**config.mk**
```make
export PLATFORM = ihp-sg13g2
export DESIGN_NAME = facto_master
export DESIGN_NICKNAME = d
export VERILOG_FILES = /design/src/rtl/facto_master.sv
export SDC_FILE = /design/constraint.sdc
export NUM_CORES = 1
export LEC_CHECK = 0
export BUFFER_PORTS_ARGS = -buffer_cell sg13g2_buf_2
export CAP_MARGIN = 30
export CORE_MARGIN = 17
export CORE_UTILIZATION = 50
export CTS_BUF_LIST = sg13g2_buf_8
export CTS_CLUSTER_DIAMETER = 40
export DETAILED_ROUTE_END_ITERATION = 10
export PLACE_DENSITY_LB_ADDON = 0.3
export SYNTH_ARGS = -nofsm -noshare
export SYNTH_HDL_FRONTEND = slang
export SYNTH_SLANG_ARGS = --single-unit
export TNS_END_PERCENT = 1
```
**constraint.sdc**
```tcl
create_clock -name clk -period 2.1 [get_ports clk]
set_input_delay 0.105 -clock clk [delete_from_list [all_inputs] [get_ports clk]]
set_output_delay 0.105 -clock clk [all_outputs]
set_load 0.05 [all_outputs]
```
**src/rtl/facto_master.sv**
```systemverilog
// Bus-master sequencer for the memory-mapped factorial core: programmes one operand,
// waits for completion (interrupt or polling, with timeout) and returns the 128-bit result.
module facto_master #(
    parameter logic [15:0] BASE_ADDR = 16'h7000,
    parameter int          TIMEOUT   = 2048,
    parameter int          POLL_GAP  = 4
) (
    input  logic          clk,
    input  logic          reset,
    input  logic          req_valid_i,
    output logic          req_ready_o,
    input  logic [63:0]   req_operand_i,
    input  logic          req_use_intr_i,
    output logic          rsp_valid_o,
    input  logic          rsp_ready_i,
    output logic [127:0]  rsp_result_o,
    output logic          rsp_timeout_o,
    output logic          m_sel_o,
    output logic          m_wr_o,
    output logic [15:0]   m_addr_o,
    output logic [63:0]   m_wdata_o,
    input  logic [63:0]   m_rdata_i,
    input  logic          intr_in_i,
    output logic [3:0]    dbg_state_o
);

    // Request: transfer when req_valid_i && req_ready_o on a rising edge.
    // Response: rsp_valid_o holds with stable data until a rising edge sees rsp_ready_i.
    typedef enum logic [3:0] {
        ST_IDLE, ST_WR_OPND, ST_WR_INTR, ST_WR_START, ST_WAIT, ST_POLL, ST_POLL_CAP,
        ST_RD_H, ST_CAP_H, ST_RD_L, ST_CAP_L, ST_WR_CLR, ST_WR_CLR0, ST_RESP
    } state_t;

    state_t         state_q, state_d;
    logic           m_sel_q, m_sel_d, m_wr_q, m_wr_d;
    logic [15:0]    m_addr_q, m_addr_d;
    logic [63:0]    m_wdata_q, m_wdata_d;
    logic [63:0]    opnd_q, opnd_d, res_h_q, res_h_d, res_l_q, res_l_d;
    logic           use_intr_q, use_intr_d, abort_q, abort_d;
    logic [31:0]    cnt_q, cnt_d;
    logic [15:0]    gap_q, gap_d;
    logic [127:0]   rsp_result_q, rsp_result_d;
    logic           rsp_timeout_q, rsp_timeout_d;
    logic           done;

    // Interrupt mode only listens in WAIT; polling mode only trusts the captured opdone read.
    assign done = use_intr_q ? (state_q == ST_WAIT && intr_in_i)
                             : (state_q == ST_POLL_CAP && m_rdata_i[0]);

    always_comb begin
        state_d       = state_q;
        opnd_d        = opnd_q;
        use_intr_d    = use_intr_q;
        abort_d       = abort_q;
        cnt_d         = cnt_q;
        gap_d         = gap_q;
        res_h_d       = res_h_q;
        res_l_d       = res_l_q;
        rsp_result_d  = rsp_result_q;
        rsp_timeout_d = rsp_timeout_q;
        case (state_q)
            ST_IDLE: if (req_valid_i) begin
                opnd_d     = req_operand_i;
                use_intr_d = req_use_intr_i;
                abort_d    = 1'b0;
                state_d    = ST_WR_OPND;
            end
            ST_WR_OPND:  state_d = ST_WR_INTR;
            ST_WR_INTR:  state_d = ST_WR_START;
            ST_WR_START: begin
                cnt_d   = '0;
                gap_d   = '0;
                state_d = use_intr_q ? ST_WAIT : ST_POLL;
            end
            ST_WAIT, ST_POLL, ST_POLL_CAP: begin
                cnt_d = cnt_q + 32'd1;
                if (done) begin
                    state_d = ST_RD_H;
                end else if (cnt_q == 32'(TIMEOUT - 1)) begin
                    abort_d = 1'b1;
                    state_d = ST_WR_CLR;
                end else if (state_q == ST_POLL) begin
                    state_d = ST_POLL_CAP;
                end else if (state_q == ST_POLL_CAP) begin
                    gap_d   = '0;
                    state_d = (POLL_GAP == 0) ? ST_POLL : ST_WAIT;
                end else if (!use_intr_q) begin
                    if (gap_q == 16'(POLL_GAP - 1)) state_d = ST_POLL;
                    else                           gap_d   = gap_q + 16'd1;
                end
            end
            ST_RD_H:  state_d = ST_CAP_H;
            ST_CAP_H: begin
                res_h_d = m_rdata_i;
                state_d = ST_RD_L;
            end
            ST_RD_L:  state_d = ST_CAP_L;
            ST_CAP_L: begin
                res_l_d = m_rdata_i;
                state_d = ST_WR_CLR;
            end
            ST_WR_CLR:  state_d = ST_WR_CLR0;
            ST_WR_CLR0: begin
                rsp_result_d  = abort_q ? 128'd0 : {res_h_q, res_l_q};
                rsp_timeout_d = abort_q;
                state_d       = ST_RESP;
            end
            ST_RESP: if (rsp_ready_i) state_d = ST_IDLE;
            default: state_d = ST_IDLE;
        endcase
    end

    // Bus outputs are registered from the state being entered; address holds between accesses
    // so read data can be captured the cycle after the access.
    always_comb begin
        m_sel_d   = 1'b0;
        m_wr_d    = 1'b0;
        m_addr_d  = m_addr_q;
        m_wdata_d = m_wdata_q;
        case (state_d)
            ST_WR_OPND:  begin m_sel_d = 1'b1; m_wr_d = 1'b1; m_addr_d = BASE_ADDR + 16'h0020; m_wdata_d = opnd_d; end
            ST_WR_INTR:  begin m_sel_d = 1'b1; m_wr_d = 1'b1; m_addr_d = BASE_ADDR + 16'h0018; m_wdata_d = {63'd0, use_intr_d}; end
            ST_WR_START: begin m_sel_d = 1'b1; m_wr_d = 1'b1; m_addr_d = BASE_ADDR;           m_wdata_d = 64'd1; end
            ST_POLL:     begin m_sel_d = 1'b1; m_addr_d = BASE_ADDR + 16'h0010; end
            ST_RD_H:     begin m_sel_d = 1'b1; m_addr_d = BASE_ADDR + 16'h0028; end
            ST_RD_L:     begin m_sel_d = 1'b1; m_addr_d = BASE_ADDR + 16'h0030; end
            ST_WR_CLR:   begin m_sel_d = 1'b1; m_wr_d = 1'b1; m_addr_d = BASE_ADDR + 16'h0008; m_wdata_d = 64'd1; end
            ST_WR_CLR0:  begin m_sel_d = 1'b1; m_wr_d = 1'b1; m_addr_d = BASE_ADDR + 16'h0008; m_wdata_d = 64'd0; end
            default: ;
        endcase
    end

    always_ff @(posedge clk) begin
        if (reset) begin
            state_q       <= ST_IDLE;
            m_sel_q       <= 1'b0;
            m_wr_q        <= 1'b0;
            m_addr_q      <= BASE_ADDR;
            m_wdata_q     <= '0;
            opnd_q        <= '0;
            use_intr_q    <= 1'b0;
            abort_q       <= 1'b0;
            cnt_q         <= '0;
            gap_q         <= '0;
            res_h_q       <= '0;
            res_l_q       <= '0;
            rsp_result_q  <= '0;
            rsp_timeout_q <= 1'b0;
        end else begin
            state_q       <= state_d;
            m_sel_q       <= m_sel_d;
            m_wr_q        <= m_wr_d;
            m_addr_q      <= m_addr_d;
            m_wdata_q     <= m_wdata_d;
            opnd_q        <= opnd_d;
            use_intr_q    <= use_intr_d;
            abort_q       <= abort_d;
            cnt_q         <= cnt_d;
            gap_q         <= gap_d;
            res_h_q       <= res_h_d;
            res_l_q       <= res_l_d;
            rsp_result_q  <= rsp_result_d;
            rsp_timeout_q <= rsp_timeout_d;
        end
    end

    assign req_ready_o   = (state_q == ST_IDLE);
    assign rsp_valid_o   = (state_q == ST_RESP);
    assign rsp_result_o  = rsp_result_q;
    assign rsp_timeout_o = rsp_timeout_q;
    assign m_sel_o       = m_sel_q;
    assign m_wr_o        = m_wr_q;
    assign m_addr_o      = m_addr_q;
    assign m_wdata_o     = m_wdata_q;
    assign dbg_state_o   = state_q;

endmodule

```
After elaboration in Yosys (flattened, before gate mapping)
Cells that the tools add are included.
Widths: inputs -> output; s select.
{"block": "word_totals", "reg_bits": 457, "latchBits": 0, "mem_bits_rw": 0, "romBits": 0, "input_bits": 134, "out_inout_bits": 217, "word_cells": 92, "memories": 0}
{"block": "op_classes", "add_sub_neg": 2, "multipliers": 0, "div": 0, "n_lt_le_gt_ge": 0, "n_eq_ne": 30, "shift": 0, "mux": 32, "bitwise": 0, "n_reduce_logical": 14}
{"cell": "$pmux 64 s4", "n": 1}
{"cell": "$mux 128", "n": 1}
{"cell": "$mux 64", "n": 2}
{"cell": "$pmux 16 s7", "n": 1}
{"cell": "$mux 16", "n": 6}
{"cell": "$pmux 32 s2", "n": 1}
{"cell": "$pmux 4 s12", "n": 1}
{"cell": "$eq 4x4->1 const B", "n": 9}
{"cell": "$add 32x1->32 const B", "n": 1}
{"cell": "$eq 32x11->1 const B", "n": 1}
{"cell": "$mux 4", "n": 8}
{"cell": "$pmux 16 s2", "n": 1}
{"cell": "$eq 4x3->1 const B", "n": 6}
{"cell": "$add 16x1->16 const B", "n": 1}
{"cell": "$eq 16x2->1 const B", "n": 1}
{"cell": "$eq 4x2->1 const B", "n": 4}
{"cell": "$ne 2x2->1 const B", "n": 5}
{"cell": "$mux 1", "n": 9}
{"cell": "$eq 4x1->1 const B", "n": 2}
{"cell": "$reduce_or 8->1", "n": 1}
{"cell": "$reduce_bool 7->1", "n": 1}
{"cell": "$ne 3x3->1 const B", "n": 2}
{"cell": "$reduce_and 6->1", "n": 1}
{"cell": "$reduce_or 5->1", "n": 1}
{"cell": "other kinds (8)", "n": 11}

Logic depth before layout (Yosys ltp)
Gate-level depths: netlist of run 1.
{"block": "logic_depth", "ltp_word": 11, "depth_mapped": 13}

Worst setup path before layout of run 1
Ideal clock, no wire load.
{"block": "synth_timing", "path_type": "register to register", "start": "reg state_q[3], in the netlist dbg_state_o[3]", "end": "reg m_wdata_q[10], in the netlist m_wdata_o[10]", "setup_ps": 127, "arrival_ps": 1891, "slack_ps": 82, "stages_incl_launch_ff": 11, "n_path_buf": 4, "synth_period_minus_slack_ps": 2018, "path_cell_list": "dfrbpq_1 > buf_2 > buf_1 > or2_1 > nor3_1 > nand2_1 > nor2_1 > buf_2 > buf_2 > nand2_1 > o21ai_1"}
{"item": "from (decl)", "line": "34", "rtl": "state_t state_q, state_d;"}
{"item": "from (signal assigned)", "line": "150", "rtl": "state_q <= state_d;"}
{"item": "$logic_not 4->1 *"}
{"item": "named net req_ready_o", "line": "11", "rtl": "output logic req_ready_o,"}
{"item": "$pmux 4 s12", "line": "61", "rtl": "case (state_q)"}
{"item": "$eq 4x4->1 / $eq 4x2->1 (equally long branches)", "line": "120", "rtl": "case (state_d)"}
{"item": "$reduce_or 2->1 (no source line)"}
{"item": "$pmux 64 s4 / $reduce_bool 4->1 (equally long branches)"}
{"item": "to (signal assigned)", "line": "154", "rtl": "m_wdata_q <= m_wdata_d;"}
{"item": "to (decl)", "line": "37", "rtl": "logic [63:0] m_wdata_q, m_wdata_d;"}
The timed path passes the listed nets; every way through them passes the cells marked *.
A chain may end at the register's enable or synchronous reset.

Worst setup path in the final report of run 1
{"block": "layout_timing", "start": "reg state_q[3], in the netlist dbg_state_o[3]", "end": "reg m_wdata_q[53], in the netlist m_wdata_o[53]"}
{"block": "layout_between", "elab_chain_cells": 10}
{"item": "$mux 4", "line": "88", "rtl": "if (gap_q == 16'(POLL_GAP - 1)) state_d = ST_POLL;"}
{"item": "$mux 4", "line": "87", "rtl": "end else if (!use_intr_q) begin"}
{"item": "$mux 4", "line": "84", "rtl": "end else if (state_q == ST_POLL_CAP) begin"}
{"item": "$mux 4", "line": "82", "rtl": "end else if (state_q == ST_POLL) begin"}
{"item": "$mux 4", "line": "79", "rtl": "end else if (cnt_q == 32'(TIMEOUT - 1)) begin"}
{"item": "$mux 4", "line": "77", "rtl": "if (done) begin"}
{"item": "$pmux 4 s12", "line": "61"}
{"item": "$eq 4x4->1 / $eq 4x2->1 (equally long branches)", "line": "120"}
{"item": "$reduce_or 2->1 (no source line)"}
{"item": "$pmux 64 s4 / $reduce_bool 4->1 (equally long branches)"}
Parallel ways exist; a longest one is shown, timed or not.

==> impl_results.md, run 1 <==
* Delay-heaviest family, CP: compound AO/OA/AOI/OAI gates
* Final hold violations at 0
* Final WL at around 76,000 um
* Critical Path Slowest Stage Cell: dfrbpq_1
* Sequential area share after synthesis at roughly three fifths
* Cells after synthesis at 1,916
* Synthesized area per cell at around 17 um^2
* Metal4 GRT Util at 0.907%
* Initial antenna violation count at 0
* CP Data Arrival Time at 2.09 ns
* Worst-path maximum fanout at 8
* Root buffer cell: buf_8
* Fin crit share at 90.5%
* Crit path time final at 1.90 ns
* Setup Viol. Count Final at 0
* CTS tree: done
* Ratio of cells with drive above 1 in the final layout at about 17%
* Cell Rows at between 60 and 70
* Clk sink count at 380
* Cell with the most instances after synthesis: nand2_1
* Startpoint Class: flop
* Syn. warnings at 1
* Core area at about 63,000 um^2
* Clock-pin slew on the worst setup and hold paths at ~0.03 ns
* Vias per cell at 5.48
* Top_reg_cell synth: dfrbpq_1
* Vert. Die Dim at 286 um
* Placed Instance Area at ~38,000 um^2
* Max Clk Rate at between 0.5 and 0.6 GHz
* Slew Limit Headroom at 84.3%
* Critical Path, Cell by Cell: buf_1 > o21ai_1 > a22oi_1 > o21ai_1 > o21ai_1 > and2_1 > nand2_2 > buf_2 > buf_1 > o21ai_1
* Layout area overhead at 35.1%
* Number of fill cells in the layout at 2,924
* First-pass GRT wire length at about 120,000 um
* Metal4 wire len at 4110 um
* Slew @ Worst Pin at 0.393 ns
* Synth top cells by count: nand2_1 (483), dfrbpq_1 (380), a21oi_1 (301)
* IO Pins at 351
* Share of the synthesized area in the top cell type at 58.4%
* Crit-path max cell delay at 0.25 ns
* Die footprint at 82,100 um^2
* Die W at ~290 um
* DR DRC count at 0
* Hold crit path type: input port to flop
* Largest net degree at the start of global routing at 17
* Wire length on Metal3 at 30,900 um
* Number of iterations in the first detailed-routing pass at 5
* Endpoint class of the critical path: flop
* Synth area leaders: dfrbpq_1 (58%), nand2_1 (11%), a21oi_1 (8.6%), nand3b_1 (5.5%), buf_1 (3.5%)
* GRT Util Overall at 11.9%
* #FFs+latches synth at 380
* Max-fanout violation count at 1
* CP dominant cell by count: o21ai_1
* WHS at 0.103 ns
* N_taps at 0
* H-tree depth at 4
* Post-DP HPWL at ~56,000 um
* Slew Limit Fails at 0
* Final GP Congestion at 0.590
* Setup bufs post-CTS at 0
* Area leader, netlist: dfrbpq_1
* Global route hottest layer: Metal2
* Final Core Density at between 60% and 70%
* ANT cells at 0
* Wirelength per Cell at 25.7 um
* Clock latency on the worst-skew pair at 0.35 ns
* PwrDens at approximately 410 nW/um^2
* Vias in the first global route at 16,400
* CP Class: flop to flop
* Failing checks: max-fanout violations
* Max-capacitance violation count at 0
* Run status: finished, violations left
* Leak pwr at between 1.5 and 2 uW
* Via count at about 16,000
* Max Buffers Root-to-Sink at 3
* Initial Utilization at 50.7%
* Metal3 Use GR at 17.4%
* Design Area, Final at 43,100 um^2
* Skew final at 0.0173 ns
* Setup TNS at 0 ns
* PortBufs at 337
* Synthesized area at approximately 32,000 um^2
* Antenna viol nets, final at 0
* GR Util Metal2 at 30.6%
* Metal2 WL at 40,900 um
* Worst endpoint required time at 2.29 ns
* CP Buf/Inv Count at 3
* RSZ-0062 raised after global routing: false
* DR iter-0 viols at 1,068
* Total grt overflow at 0
* Max VDD drop at 10.9 mV
* Post-synth cell types at 34
* NumNets Final at 3,039
* CTS buffer count at 94
worst register-to-register path, stage by stage (launching register included):
cell      delay [ns]
dfrbpq_1        0.25
buf_1           0.19
o21ai_1         0.10
a22oi_1         0.11
o21ai_1         0.12
o21ai_1         0.18
and2_1          0.18
nand2_2         0.13
buf_2           0.15
buf_1           0.18
o21ai_1         0.17
state kept, by name, summed over array words and instances, names as in the netlist:
signal         count
rsp_result_o     128
m_wdata_o         64
res_h_q           64
res_l_q           64
cnt_q             32
gap_q             16
dbg_state_o        4
m_addr_o           3
abort_q            1
m_sel_o            1
m_wr_o             1
rsp_timeout_o      1
use_intr_q         1
metrics by stage:
stage	setup slack (ns)	power [uW]	instances
after floorplan	0.0817	10700	2307
after global placement	0.282	11000	2679
after detailed placement	0.191	11100	2679
after CTS	0.178	17600	2962
after global routing	0.0279	18100	2962
final	0.200	17600	2962
path summary, 6_finish.rpt:
kind / from / end / slack, ns / cells past startpoint
setup / recovery: dbg_state_o[3] / m_wdata_o[53] / 0.20 / 10
hold / removal: rsp_ready_i / dbg_state_o[3] / 0.10 / 4
setup reg to reg: dbg_state_o[3] / m_wdata_o[53] / 0.20 / 10
hold reg to reg: rsp_result_o[115] / rsp_result_o[115] / 0.29 / 2
cells in the final DEF (no fill, tap or decap), types with 4 or more instances in the layout:
cell type and n:
nand2b_1 7, and3_1 6, o21ai_1 122, inv_1 94
inv_4 12, inv_2 12, nor2b_1 16, or2_1 4
buf_1 209, buf_8 116, nor4_1 14, nor3_1 19
tiehi 383, nand3_1 16, a22oi_1 21, and2_1 18
dlygate4sd3_1 130, and4_1 7, dfrbpq_1 380, buf_2 346
nand4_1 14, nand2_1 482, tielo 10, nor2_1 60
nand3b_1 137, a21oi_1 301
layout make-up:
type | count | area [um^2] | share of cell area [%]
Tie cell | 393 | 2850 | 6.62
Multi-Input combinational cell | 1265 | 11300 | 26.2
Inverter | 80 | 435 | 1.01
Clock inverter | 40 | 330 | 0.767
Timing Repair Buffer | 691 | 6890 | 16.0
Sequential cell | 380 | 18600 | 43.2
Clock buffer | 113 | 2670 | 6.19
where the power goes:
part	internal [uW]	switching, uW	total, uW
clock	4060	2370	6430
sequential	9970	57.2	10000
combinational	389	752	1140
total	14400	3180	17600
cell families after synthesis:
logic type      after synthesis  synth area share (%)
simple gates                811                  22.1
flops                       380                  58.4
buf+inv                     269                  6.23
compound gates              449                  13.0
mux                           2                 0.114
xor+xnor                      3                 0.137
other cells                   2                0.0456
timing repair:
action / in CTS / in global routing
hold buffers: 130 / 0
endpoints found under the hold margin: 195 / 0
endpoints found under the setup margin: 0 / 8
resized for setup: 0 / 2
per-layer routing:
layer,up-vias,share of wire (%)
Metal3,522,41
Metal2,7371,54
Metal1,8320,-
Metal5,-,0.078
Metal4,9,5.4
No activity file was read; power rests on OpenSTA's default activity.
==> run 2: changes to the inputs <==
CAP_MARGIN = not set   (was 30)
CTS_BUF_LIST = not set   (was sg13g2_buf_8)
==> run 2 against run 1 <==
  * The flow still finishes with violations (max-fanout violations)
  * First-iteration DRC count grew 2.3%
  * Routed wire length increased by 3.2%
  * Via count increased by 1.0%
  * Flip-flop and latch count unchanged
  * Count of clock-buffer cells in the layout grew 9
  * Cell area is 5.5% higher
  * Hold slack got worse by 0.057 ns
  * Clock skew decreased by 0.0064 ns
  * Total power is 25% higher
  * Largest cell class unchanged
  * Largest power group is now clock
==> impl_results.md, run 2 (synthesis gave the netlist of run 1 again) <==
* Number of iterations in the first detailed-routing pass at 5 (unchanged)
* Cell Rows at 66 (unchanged)
* CTS tree: done (unchanged)
* Comb power frac at 5.2% (was 6.5%)
* CP Data Arrival Time at 2.21 ns (was 2.09 ns)
* Vias in the first global route at 16,600 (was 16,400)
* Slew Limit Fails at 0 (unchanged)
* Core area at 62,900 um^2 (unchanged)
* Reg-to-Reg Start: dbg_state_o[3] (unchanged)
* Final Core Density at 72.3% (was 68.5%)
* Final GP Congestion at 0.590 (unchanged)
* Max FFs per register at 128 (unchanged)
* Antenna viol nets, final at 0 (unchanged)
* Critical Path, Cell by Cell: buf_1 > o21ai_1 > a22oi_1 > o21ai_1 > o21ai_1 > and2_1 > nand2_2 > buf_2 > buf_1 > o21ai_1 (unchanged)
* ANT cells at 0 (unchanged)
* Startpoint Class: flop (unchanged)
* Crit-path max cell delay at 0.25 ns (about the same)
* Worst R2R End: m_wdata_o[25] (was m_wdata_o[53])
* Ratio of cells with drive above 1 in the final layout at 16.8% (unchanged)
* Worst r2r path cells at 10 (unchanged)
* Metal2 WL at 43,100 um (was 40,900 um)
* GRT Util Overall at 12.1% (was 11.9%)
* Hold_sp: req_valid_i (was rsp_ready_i)
* Net Switching at 3800 uW (was 3180 uW)
* IO Pins at 351 (unchanged)
* H-tree depth at 4 (unchanged)
* Hold EP: m_addr_o[3] (was dbg_state_o[3])
* Largest net degree at the start of global routing at 17 (unchanged)
* NumNets Final at 3,039 (unchanged)
* Cell Int Power at 18,300 uW (was 14,400 uW)
* Layout area overhead at 42.6% (was 35.1%)
* Flop pwr share at 45.5% (was 57.0%)
* Worst R2R Setup Slack at 0.12 ns (was 0.20 ns)
* Initial antenna violation count at 0 (unchanged)
* Worst-path maximum fanout at 8 (unchanged)
* Failing checks: max-fanout violations (unchanged)
* Most common cell after layout, fill and taps aside: nand2_1 (unchanged)
* Most frequent cells in the layout: nand2_1 (482), tiehi (383), dfrbpq_1 (380) (unchanged)
* Fin crit share at 94.3% (was 90.5%)
* CP Buf/Inv Count at 3 (unchanged)
* Final hold violations at 0 (unchanged)
* Root buffer cell: buf_8 (unchanged)
* Die footprint at 82,100 um^2 (unchanged)
* Tot Pwr at 22,100 uW (was 17,600 uW)
* Hold crit path type: input port to flop (unchanged)
* Endpoint class of the critical path: flop (unchanged)
* Max Buffers Root-to-Sink at 3 (unchanged)
* Clock latency on the worst-skew pair at 0.40 ns (was 0.35 ns)
* Worst endpoint required time at 2.33 ns (was 2.29 ns)
* Max VDD drop at 7.20 mV (was 10.9 mV)
* First-pass GRT wire length at 118,000 um (was 115,000 um)
* CP dominant cell by count: o21ai_1 (unchanged)
* CTS buffer count at 94 (unchanged)
* Via count at 16,400 (was 16,200)
* Clk pwr share at 49.3% (was 36.6%)
* Total grt overflow at 0 (unchanged)
* CP Class: flop to flop (unchanged)
* Vias per cell at 5.53 (was 5.48)
* Crit path time final at 1.98 ns (was 1.90 ns)
* DR iter-0 viols at 1,093 (was 1,068)
* Initial Utilization at 50.7% (unchanged)
* Clock-pin slew on the worst setup and hold paths at 0.03 ns (about the same)
* Max Clk Rate at 0.505 GHz (was 0.526 GHz)
* Wirelength per Cell at 26.5 um (was 25.7 um)
* PortBufs at 337 (unchanged)
* Skew final at 0.0109 ns (was 0.0173 ns)
* Leak pwr at 1.46 uW (was 1.52 uW)
* DR DRC count at 0 (unchanged)
* Wire length on Metal3 at 31,600 um (was 30,900 um)
* Critical Path Slowest Stage Cell: dfrbpq_1 (unchanged)
* Max-fanout violation count at 1 (unchanged)
* Final WL at 78,400 um (was 76,000 um)
* Delay-heaviest family, CP: compound AO/OA/AOI/OAI gates (unchanged)
* Max-capacitance violation count at 0 (unchanged)
* Run status: finished, violations left (unchanged)
* Vert. Die Dim at 286 um (unchanged)
* Metal4 wire len at 3710 um (was 4110 um)
* PwrDens at 486 nW/um^2 (was 409 nW/um^2)
* Slew @ Worst Pin at 0.400 ns (was 0.393 ns)
* Die W at 286 um (unchanged)
* Slew Limit Headroom at 84.1% (was 84.3%)
* Switching share of power at 17.2% (was 18.1%)
* Post-DP HPWL at 55,600 um (unchanged)
* Hold depth at 4 (unchanged)
* Clk sink count at 380 (unchanged)
* Setup Viol. Count Final at 0 (unchanged)
* N_taps at 0 (unchanged)
run 2: changes by cell type in the layout (fill, tap and decap cells not counted), sizes merged:
cell and delta:
buf +9, inv -9
run 2: area by class of cell:
type	count	area, um^2
sequential	380	18600
fill	2664	17400
timing repair buffer	691	6890
clock inverter	31	218
clock buffer	122	5160
inverter	80	435
multi-input combinational	1265	11300
tie	393	2850
run 2: tightest hold or removal path: cells and delay by family:
| family | cells | cell delay [ns] |
|---|---|---|
| compound gates | 1 | 0.10 |
| simple gates | 1 | 0.05 |
| buf+inv | 2 | 0.15 |
run 2: per-stage QoR:
step,area (um^2),worst slack [ns],TNS (ns),hold WS (ns),instances
2_1_floorplan,34700,0.0817,0,0.201,2307
4_1_cts,45400,0.174,0,0.0206,2962
6_report,45400,0.120,0,0.0456,2962
3_5_place_dp,37900,0.191,0,0.268,2679
3_3_place_gp,37900,0.282,0,0.267,2679
5_1_grt,45400,-0.00906,-0.00906,0.0276,2962
run 2: worst max-delay path by stage:
stage / start / to / slack, ns / depth (start not counted)
6_report: dbg_state_o[3] / m_wdata_o[25] / 0.12 / 10
5_1_grt: dbg_state_o[3] / m_wdata_o[25] / -0.009 / 10
4_1_cts: gap_q[3] / m_wdata_o[31] / 0.17 / 9
3_5_place_dp: gap_q[3] / m_wdata_o[31] / 0.19 / 9
3_3_place_gp: gap_q[3] / m_wdata_o[38] / 0.28 / 9
2_1_floorplan: dbg_state_o[3] / m_wdata_o[10] / 0.08 / 10
run 2: power by group through the flow:
stage / Clock (uW) / Combinational (uW) / Sequential (uW)
floorplan: 0 / 419 / 10300
global placement: 0 / 927 / 10100
detailed placement: 0 / 942 / 10100
CTS: 10900 / 1100 / 10000
global route: 11200 / 1240 / 10100
finish: 10900 / 1150 / 10000
run 2: timing repair:
item,CTS,global route
hold buffers,130,0
endpoints found under the hold margin,195,0
setup buffers,0,0
resized for setup,0,2
setup endpoints to repair,0,8
run 2: metal layers:
layer | share of wire [%] | up-vias | global-route usage, %
Metal1 | - | 8312 | -
Metal2 | 55 | 7559 | 31.7
Metal3 | 40 | 511 | 17.5
Metal4 | 4.7 | 6 | 0.845
Metal5 | 0.032 | - | 0
